[src/rtl/pipe_stage_reg.sv]
// ---------------------------------------------------------------------------
// pipe_stage_reg
//
// Generic inter-stage register for the 5-stage MIPS pipeline (D/E, E/M, M/W).
// It carries a packed payload together with the PC, the destination register
// and the hazard-unit Tnew field. The stage can be stalled (hold) or replaced
// by a bubble (flush). Two saturating counters record stall cycles and
// inserted bubbles for performance debug.
//
// Ports:
//   clk        rising-edge clock for all state
//   reset      synchronous, active-high reset
//   hold       stall: keep the current contents
//   flush      insert a bubble (wins over hold)
//   clr_cnt    synchronous clear of both event counters
//   in_valid   upstream instruction valid
//   in_pc      upstream PC
//   in_data    upstream packed payload
//   in_a3      upstream destination register
//   in_tnew    upstream Tnew
//   out_valid  registered valid
//   out_pc     registered PC (BUBBLE_PC for a bubble)
//   out_data   registered payload
//   out_a3     registered destination register (0 = no write)
//   out_tnew   registered Tnew
//   hold_cnt   cycles in which hold took effect, saturating
//   bubble_cnt bubbles inserted by flush, saturating
// ---------------------------------------------------------------------------
module pipe_stage_reg #(
   parameter int              DATA_W    = 96,
   parameter int              PC_W      = 32,
   parameter logic [PC_W-1:0] BUBBLE_PC = 32'h00003000,
   parameter int              TNEW_W    = 2,
   parameter bit              TNEW_DEC  = 1'b1,
   parameter int              CNT_W     = 16
) (
   input  logic              clk,
   input  logic              reset,
   input  logic              hold,
   input  logic              flush,
   input  logic              clr_cnt,
   input  logic              in_valid,
   input  logic [PC_W-1:0]   in_pc,
   input  logic [DATA_W-1:0] in_data,
   input  logic [4:0]        in_a3,
   input  logic [TNEW_W-1:0] in_tnew,
   output logic              out_valid,
   output logic [PC_W-1:0]   out_pc,
   output logic [DATA_W-1:0] out_data,
   output logic [4:0]        out_a3,
   output logic [TNEW_W-1:0] out_tnew,
   output logic [CNT_W-1:0]  hold_cnt,
   output logic [CNT_W-1:0]  bubble_cnt
);

   // Tnew as seen by the next stage: one cycle closer to producing its result.
   // Floors at zero so a finished producer never wraps back to "far away".
   logic [TNEW_W-1:0] tnew_load;

   always_comb begin
      // NOTE: default assigned first so no path through the block leaves
      // tnew_load unassigned, which would otherwise infer a latch.
      tnew_load = in_tnew;
      if (TNEW_DEC && (in_tnew != '0)) begin
         tnew_load = in_tnew - TNEW_W'(1);
      end
   end

   // Pipeline contents: reset > flush > hold > load.
   always_ff @(posedge clk) begin
      // NOTE: non-blocking assignments so every register samples the values
      // present before the edge, independent of statement order.
      if (reset || flush) begin
         out_valid <= 1'b0;
         out_pc    <= BUBBLE_PC;
         out_data  <= '0;
         out_a3    <= '0;
         out_tnew  <= '0;
      end else if (!hold) begin
         out_valid <= in_valid;
         out_pc    <= in_pc;
         out_data  <= in_data;
         // An invalid slot must never look like a pending register write.
         out_a3    <= in_valid ? in_a3 : 5'd0;
         out_tnew  <= in_valid ? tnew_load : '0;
      end
   end

   // Event counters. A flush+hold cycle is a bubble only; clear beats counting.
   always_ff @(posedge clk) begin
      if (reset || clr_cnt) begin
         hold_cnt   <= '0;
         bubble_cnt <= '0;
      end else begin
         if (flush && (bubble_cnt != '1)) begin
            bubble_cnt <= bubble_cnt + CNT_W'(1);
         end
         if (hold && !flush && (hold_cnt != '1)) begin
            hold_cnt <= hold_cnt + CNT_W'(1);
         end
      end
   end

endmodule

[config.mk]
export PLATFORM = ihp-sg13g2
export DESIGN_NAME = pipe_stage_reg
export DESIGN_NICKNAME = d
export VERILOG_FILES = /design/src/rtl/pipe_stage_reg.sv
export SDC_FILE = /design/constraint.sdc
export NUM_CORES = 1
export LEC_CHECK = 0
export ABC_AREA = 1
export BUFFER_PORTS_ARGS = -buffer_cell sg13g2_buf_1
export CORE_UTILIZATION = 53
export CTS_CLUSTER_DIAMETER = 100
export CTS_CLUSTER_SIZE = 8
export DETAILED_ROUTE_END_ITERATION = 12
export PLACE_DENSITY = 0.95
export SETUP_SLACK_MARGIN = 0.05
export SLEW_MARGIN = 20
export SYNTH_ARGS = -nofsm -noshare
export SYNTH_HDL_FRONTEND = slang
export SYNTH_SLANG_ARGS = --single-unit
[constraint.sdc]
create_clock -name clk -period 3.9 [get_ports clk]
set_input_delay 0.78 -clock clk [delete_from_list [all_inputs] [get_ports clk]]
set_output_delay 0.78 -clock clk [all_outputs]
set_load 0.02 [all_outputs]
**Word level (Yosys, flattened, before mapping)**

Index checks and enable logic that the tools add are counted.

- Input port bits: 141
- Word-level logic and storage cells: 22
- Bits in registers: 168
- Output and inout bits: 168

- Reduce and logical (&&, ||, !) cells: 7
- Muxes and demuxes: 3
- Equality and inequality tests: 2
- Add/subtract/negate cells: 3

Operators with widths:

| cell | count |
|---|---|
| $add A16 B1 Y16 const B | 2 |
| $ne A16 B16 Y1 const B | 2 |
| $mux W5 | 1 |
| $mux W2 | 2 |
| $logic_and A1 B1 Y1 | 3 |
| $logic_or A1 B1 Y1 | 2 |
| $reduce_bool A2 Y1 | 1 |
| $sub A2 B1 Y2 const B | 1 |
| $logic_not A1 Y1 | 1 |

**Depth between registers and ports, before layout**

Gate-level depths: netlist of the first run.

- Depth after elaboration: 3
- Mapped depth: 16
- Mapped depth without buffers: 15

**Least setup slack after synthesis of the first run**

No wires, ideal clock.

- Path kind: reg-to-reg
- From: register hold_cnt[1]
- To: register hold_cnt[9]
- Clock period less this slack: 1.716 ns
- Stages on the path, launching flop included: 13
- Path buffers: 1
- Data required time: 3.782 ns
- Arrival time: 1.598 ns
- Setup time: 0.118 ns
- Setup slack: 2.184 ns
- Path through: dfrbpq_1 > nand2_2 > nor3_2 > nand4_1 > nor3_2 > nand4_1 > nor3_2 > nand3_1 > buf_4 > nand2_2 > inv_8 > nor2_2 > nor2_1

- Word-level cells in the longest chain between the ends: 2

Ends and longest elaborated chain:

| element | RTL line | source |
|---|---|---|
| start: declaration | 52 | `output logic [CNT_W-1:0] hold_cnt,` |
| start signal: assignment | 99 | `hold_cnt <= hold_cnt + CNT_W'(1);` |
| branches (longest 2 deep; another with $add A16 B1 Y16) | - |  |

Several ways; the timed one is not identified.
A chain may end at the register's enable or synchronous reset.

**Final worst setup path of the first run**

- From: register hold_cnt[1]
- To: register hold_cnt[7]

Same word-level chain as after synthesis.

==> metrics.cfg, run 1 <==
[status]
status = finished, violations left
violations = max-fanout violations

[sta]
final_max_slew_viol_count = 0
rsz0062_at_grt = no
finalCritPeriodShare = 0.6167
worst_slew_pin_slew_ns = 0.4659
relSlewSlack = 0.8142
fin_skew_ns = 0.007333
drv_fanout = 1
finalSetupTns_ns = 0
min_period_ns = 2.405
setup_viol = 0
fmax_mhz = 415.8
hold_viol_final = 0

[cells_and_area]
drive_above_1_share = 0.05198
area_growth_pct = 37.65
utilization = 0.7544
antennaDiodeCount = 0
final_cell_area_sq_um = 18630
fillers = 921
finalNetCount = 1501

[clock_tree]
clk_latency_ns = 0.37
cts.path.max_buffers = 3
post-cts-setup-buffer-count = 0
clk_pin_slew_ns = 0.03
cts_resized = 0
ctsHoldBuffers = 0
cts_tree = done
clock-sinks = 168
htree_levels = 5
cts_root_buf = buf_8
cts_buffers = 49

[critical_path]
r2r-start = hold_cnt[1]$_SDFFE_PP0P_
startpoint = hold_cnt[1]$_SDFFE_PP0P_
start_kind = flip-flop
crit_chain = nand2_2, nor3_2, nand4_1, nor3_2, nand4_1, nor3_2, nand3_1, nand2_2, inv_8, buf_1, nor2_2, nor2_1
crit_fanout = 8
cp_slowest_stage_delay_ns = 0.30
arrival_ns = 2.66
r2r_slack_ns = 1.49
cp_slowest_cell = nand3_1
cp.required_ns = 4.15
cpMostUsedCell = nor3_2
reg2reg_to = hold_cnt[7]$_SDFFE_PP0P_
end_kind = flip-flop
path_class = flip-flop to flip-flop
endpoint = hold_cnt[7]$_SDFFE_PP0P_
ff2ff_path_depth = 12

[power_and_ir_drop]
ir_drop_v = 0.003415
p_per_area_nw_per_um2 = 240.4
leakage_nw = 524.0
finalPower_w = 0.004479

[route]
ant_nets = 0
wl_per_cell_um = 27.23
drt_first_iter_violations = 634
via_count = 7598
via_per_inst = 5.562
drt_pass1_iterations = 5
drc = 0
wl_mm = 37.19

[synthesis]
netlist.top_cell.by_area = dfrbpq_1
synth_top_area_share = 0.6081
yosys-top-cells-area = dfrbpq_1, a21oi_1, o21ai_1, inv_1, buf_1
synth_commonest_cells = dfrbpq_1, a21oi_1, inv_1
yosys_warnings = 1
ys_types = 29
yosysMostFrequentCell = dfrbpq_1
dominantRegCellSynth = dfrbpq_1
netlist_area_sq_um = 13540
ys_seq_area_frac = 0.6081
synth_area_per_cell_sq_um = 16.67
synthCells = 812
synth-seq-cells = 168

[hold_path]
min_path_type = flip-flop to flip-flop

[placed_design]
io_buffers = 308
routabilityCongestion = 0.6204
placed_area_sq_um = 17080
dp_hpwl_mm = 27.31

[floorplanning]
core_sq_um = 24700
num_tap_cells = 0
io_pins = 309
die_w_um = 194.8
num_rows = 41
die_area_sq_um = 37950
die_h_um = 194.8
start_util = 0.5480

[global_routing]
antenna_found_initial = 0
groute.usage.overall = 0.1299
grt_pass1_wl_mm = 56.37
grt_max_degree = 17
overflow = 0
first_global_vias = 7603

[flow_run]
timing.max_cap.violations = 0

-- cell families after synthesis --
kind of cell    count (synthesis)  synth area share
other cells                     1         0.0005362
buf+inv                       202           0.09437
compound gates                283            0.1907
simple gates                  141           0.08807
flops                         168            0.6081
xor+xnor                       17           0.01823
-- report_power, final --
part / switching, W / internal [W] / total [W]
clock: 0.000575 / 0.00122 / 0.00180
combinational: 0.000179 / 0.0000755 / 0.000255
sequential: 0.0000247 / 0.00240 / 0.00243
-- placed cells by master, fill, tap and decap left out, drive strengths merged --
cell / n
nand4: 3
xnor2: 14
and2: 2
o21ai: 130
dfrbpq: 168
buf: 432
a22oi: 8
nor2: 46
nor3: 6
and3: 1
xor2: 3
nor2b: 4
nand2: 47
nand2b: 3
a21oi: 145
inv: 157
nand3: 29
tiehi: 168
-- cell type report --
| type | count | area (sq um) | area share |
|---|---|---|---|
| Sequential cell | 168 | 8230 | 0.4417 |
| Multi-Input combinational cell | 441 | 4021 | 0.2158 |
| Timing Repair Buffer | 383 | 2781 | 0.1493 |
| Clock buffer | 49 | 1504 | 0.08073 |
| Tie cell | 168 | 1219 | 0.06544 |
| Inverter | 149 | 832.8 | 0.04470 |
| Clock inverter | 8 | 43.55 | 0.002337 |
-- flip-flops by register name, indices dropped and copies added, names as in the netlist --
name / count
out_valid: 1
bubble_cnt: 16
out_a3: 5
out_pc: 32
out_tnew: 2
out_data: 96
hold_cnt: 16
-- critical path, delay by kind of cell, from the launching register on --
family,cells,cell delay [ns]
buf+inv,2,0.23
flops,1,0.23
simple gates,10,1.81
-- through the flow --
stage	hold slack (ns)	worst slack, ns	std cells
final	0.3066	1.495	1366
after global routing	0.3235	1.303	1366
after CTS	0.3047	1.553	1366
after detailed placement	0.2943	1.557	1309
after global placement	0.2870	1.665	1309
after floorplan	0.3340	2.184	979
-- worst min-delay path by stage --
stage	startpoint	endpoint	slack, ns	cells after the start
after detailed placement	bubble_cnt[4]$_SDFFE_PP0P_	bubble_cnt[4]$_SDFFE_PP0P_	0.29	2
after floorplan	bubble_cnt[4]$_SDFFE_PP0P_	bubble_cnt[4]$_SDFFE_PP0P_	0.33	2
after global routing	bubble_cnt[4]$_SDFFE_PP0P_	bubble_cnt[4]$_SDFFE_PP0P_	0.32	2
after CTS	bubble_cnt[4]$_SDFFE_PP0P_	bubble_cnt[4]$_SDFFE_PP0P_	0.30	2
after global placement	bubble_cnt[4]$_SDFFE_PP0P_	bubble_cnt[4]$_SDFFE_PP0P_	0.29	2
final	bubble_cnt[4]$_SDFFE_PP0P_	bubble_cnt[4]$_SDFFE_PP0P_	0.31	2
-- metal layers --
layer | up-vias | global-route usage | routed length (um)
Metal3 | 418 | 0.1836 | 14920
Metal5 | - | 0 | 27
Metal2 | 3488 | 0.3457 | 19190
Metal4 | 4 | 0.01008 | 3061
Metal1 | 3688 | - | -
Note: power is estimated with default switching activity, not from simulation.
==> run 2: changes to the inputs <==
- CORE_UTILIZATION: 53 -> 45
- PLACE_DENSITY: 0.95 -> 0.87
- clock period: 3.9 -> 1.96 ns (I/O delays scaled with it)
==> run 2 against run 1 <==
Net effect:
- the flow still finishes with violations (max-fanout violations)
- flip-flop and latch count unchanged
- register-to-register slack worse by 1.3 ns
- routed wire length is 11% lower
- largest cell class unchanged
- critical path depth rose by 4
- combinational power increased by 94%
- largest power group unchanged
- fmax rose by 36%
- total power grew 98%
- clock skew shrank 0.0015 ns
- critical path type unchanged
- setup slack got worse by 1.3 ns
==> metrics.cfg, run 2 (synthesized netlist as in run 1, its figures left out) <==
[sta]
setup_viol = 0
relSlewSlack = 0.9109
finalSetupTns_ns = 0
worst_slew_pin_slew_ns = 0.2234
hold_viol_final = 0
fmax_mhz = 563.9
min_period_ns = 1.773
finalCritPeriodShare = 0.9047
drv_fanout = 1
rsz0062_at_grt = yes
final_max_slew_viol_count = 0
fin_skew_ns = 0.005827

[global_routing]
antenna_found_initial = 0
groute.usage.overall = 0.09803
grt_max_degree = 17
overflow = 0
grt_pass1_wl_mm = 48.82
first_global_vias = 7119

[placed_design]
dp_hpwl_mm = 26.50
routabilityCongestion = 0.5893
io_buffers = 308

[cells_and_area]
area_growth_pct = 39.57
largest-register = out_data
finalNetCount = 1531
final_cell_mix = buf_1, dfrbpq_1, tiehi, inv_1, a21oi_1
antennaDiodeCount = 0
layout_commonest_cell = buf_1
drive_above_1_share = 0.05802
largest_register_ffs = 96
top_regs = out_data: 96 flops, out_pc: 32 flops

[critical_path]
cp_slowest_cell = dfrbpq_1
path_buf_inv = 2
cpMostUsedCell = nand2_1
crit_fanout = 6
end_kind = flip-flop
critical_path.top_delay_family = simple AND/OR/NAND/NOR gates
start_kind = flip-flop
path_class = flip-flop to flip-flop
arrival_ns = 2.02
crit_chain = nand2_2, nor2_2, nand2_1, nor2b_1, nand2_1, nor2b_1, nand2_1, nor2_1, nand3_1, nor2b_2, nand4_1, buf_2, buf_2, nand2_1, nand2b_1, and2_1
cp.required_ns = 2.21
cp_slowest_stage_delay_ns = 0.22

[power_and_ir_drop]
clockPowerShare = 0.401
p_sw_w = 0.001503
internal-power_w = 0.007366
power_frac_seq = 0.544
ir_drop_v = 0.007946
power_frac_comb = 0.056
switching_share = 0.1695
p_per_area_nw_per_um2 = 469.5
finalPower_w = 0.008870
leakage_nw = 772.7

[route]
drt_pass1_iterations = 4
via_count = 7196
via_per_inst = 5.155
drt_first_iter_violations = 389
wl_mm = 33.06
wl_per_cell_um = 23.68
drc = 0
ant_nets = 0

[floorplanning]
io_pins = 309
die_w_um = 208.4
die_h_um = 208.4
start_util = 0.4605
num_rows = 45
core_sq_um = 29390
num_tap_cells = 0
die_area_sq_um = 43440

[clock_tree]
cts.path.max_buffers = 3
clock-sinks = 168
clk_latency_ns = 0.36
cts_root_buf = buf_8
cts_tree = done
clk_pin_slew_ns = 0.03
htree_levels = 5
cts_buffers = 49

[flow_run]
timing.max_cap.violations = 0

[status]
status = finished, violations left
violations = max-fanout violations

[hold_path]
min_path_type = input pin to flip-flop

==> run 2: final timing paths <==
path,startpoint,to,slack [ns],depth (start not counted)
min reg2reg,bubble_cnt[4]$_SDFFE_PP0P_,bubble_cnt[4]$_SDFFE_PP0P_,0.31,2
max,bubble_cnt[1]$_SDFFE_PP0P_,bubble_cnt[6]$_SDFFE_PP0P_,0.19,16
max reg2reg,bubble_cnt[1]$_SDFFE_PP0P_,bubble_cnt[6]$_SDFFE_PP0P_,0.19,16
min,in_pc[29],out_pc[29]$_SDFFE_PP0N_,0.19,3
==> run 2: repair_timing <==
item                                    4_1_cts  5_1_grt
gates resized for setup                       0        4
hold buffers                                  0        0
setup buffers                                 1        8
endpoints found under the setup margin        8       23
pin swaps                                     0        1
==> run 2: layer usage <==
layer / vias up / wire (um) / track usage
Metal5: - / 0 / 0
Metal4: 0 / 1311 / 0.003475
Metal3: 206 / 14510 / 0.1530
Metal2: 3232 / 17230 / 0.2453
Metal1: 3758 / - / -
==> run 2: final cells by class <==
type                    instances  area [sq um]
clock buffers                  49          1504
tie cells                     168          1219
flip-flops and latches        168          8230
repair buffers                413          3034
fillers                      1446         10500
inverters                     149         832.8
multi-input cells             441          4028
clock inverters                 8         43.55
==> run 2: stage by stage <==
step	instances	hold WS (ns)	area, sq um	worst slack (ns)	utilization
5_1_grt	1396	0.1592	18890	0.03586	0.6427
3_5_place_dp	1330	0.3028	17270	0.01811	0.5875
4_1_cts	1388	0.1638	18820	0.06511	0.6404
3_3_place_gp	1329	0.2920	17260	0.1819	0.5872
6_report	1396	0.1900	18890	0.1867	0.6427
2_1_floorplan	979	0.3340	14750	0.2438	-
==> run 2: tightest hold or removal path: stages <==
cell and delay (ns):
buf_1 0.05, inv_1 0.03, a21oi_1 0.05
==> run 2: power by group through the flow <==
stage,registers [W],logic [W],clock network [W]
finish,0.00482,0.000495,0.00355
global route,0.00483,0.000548,0.00374
CTS,0.00482,0.000486,0.00359
detailed placement,0.00486,0.000481,0
global placement,0.00486,0.000465,0
floorplan,0.00492,0.000208,0
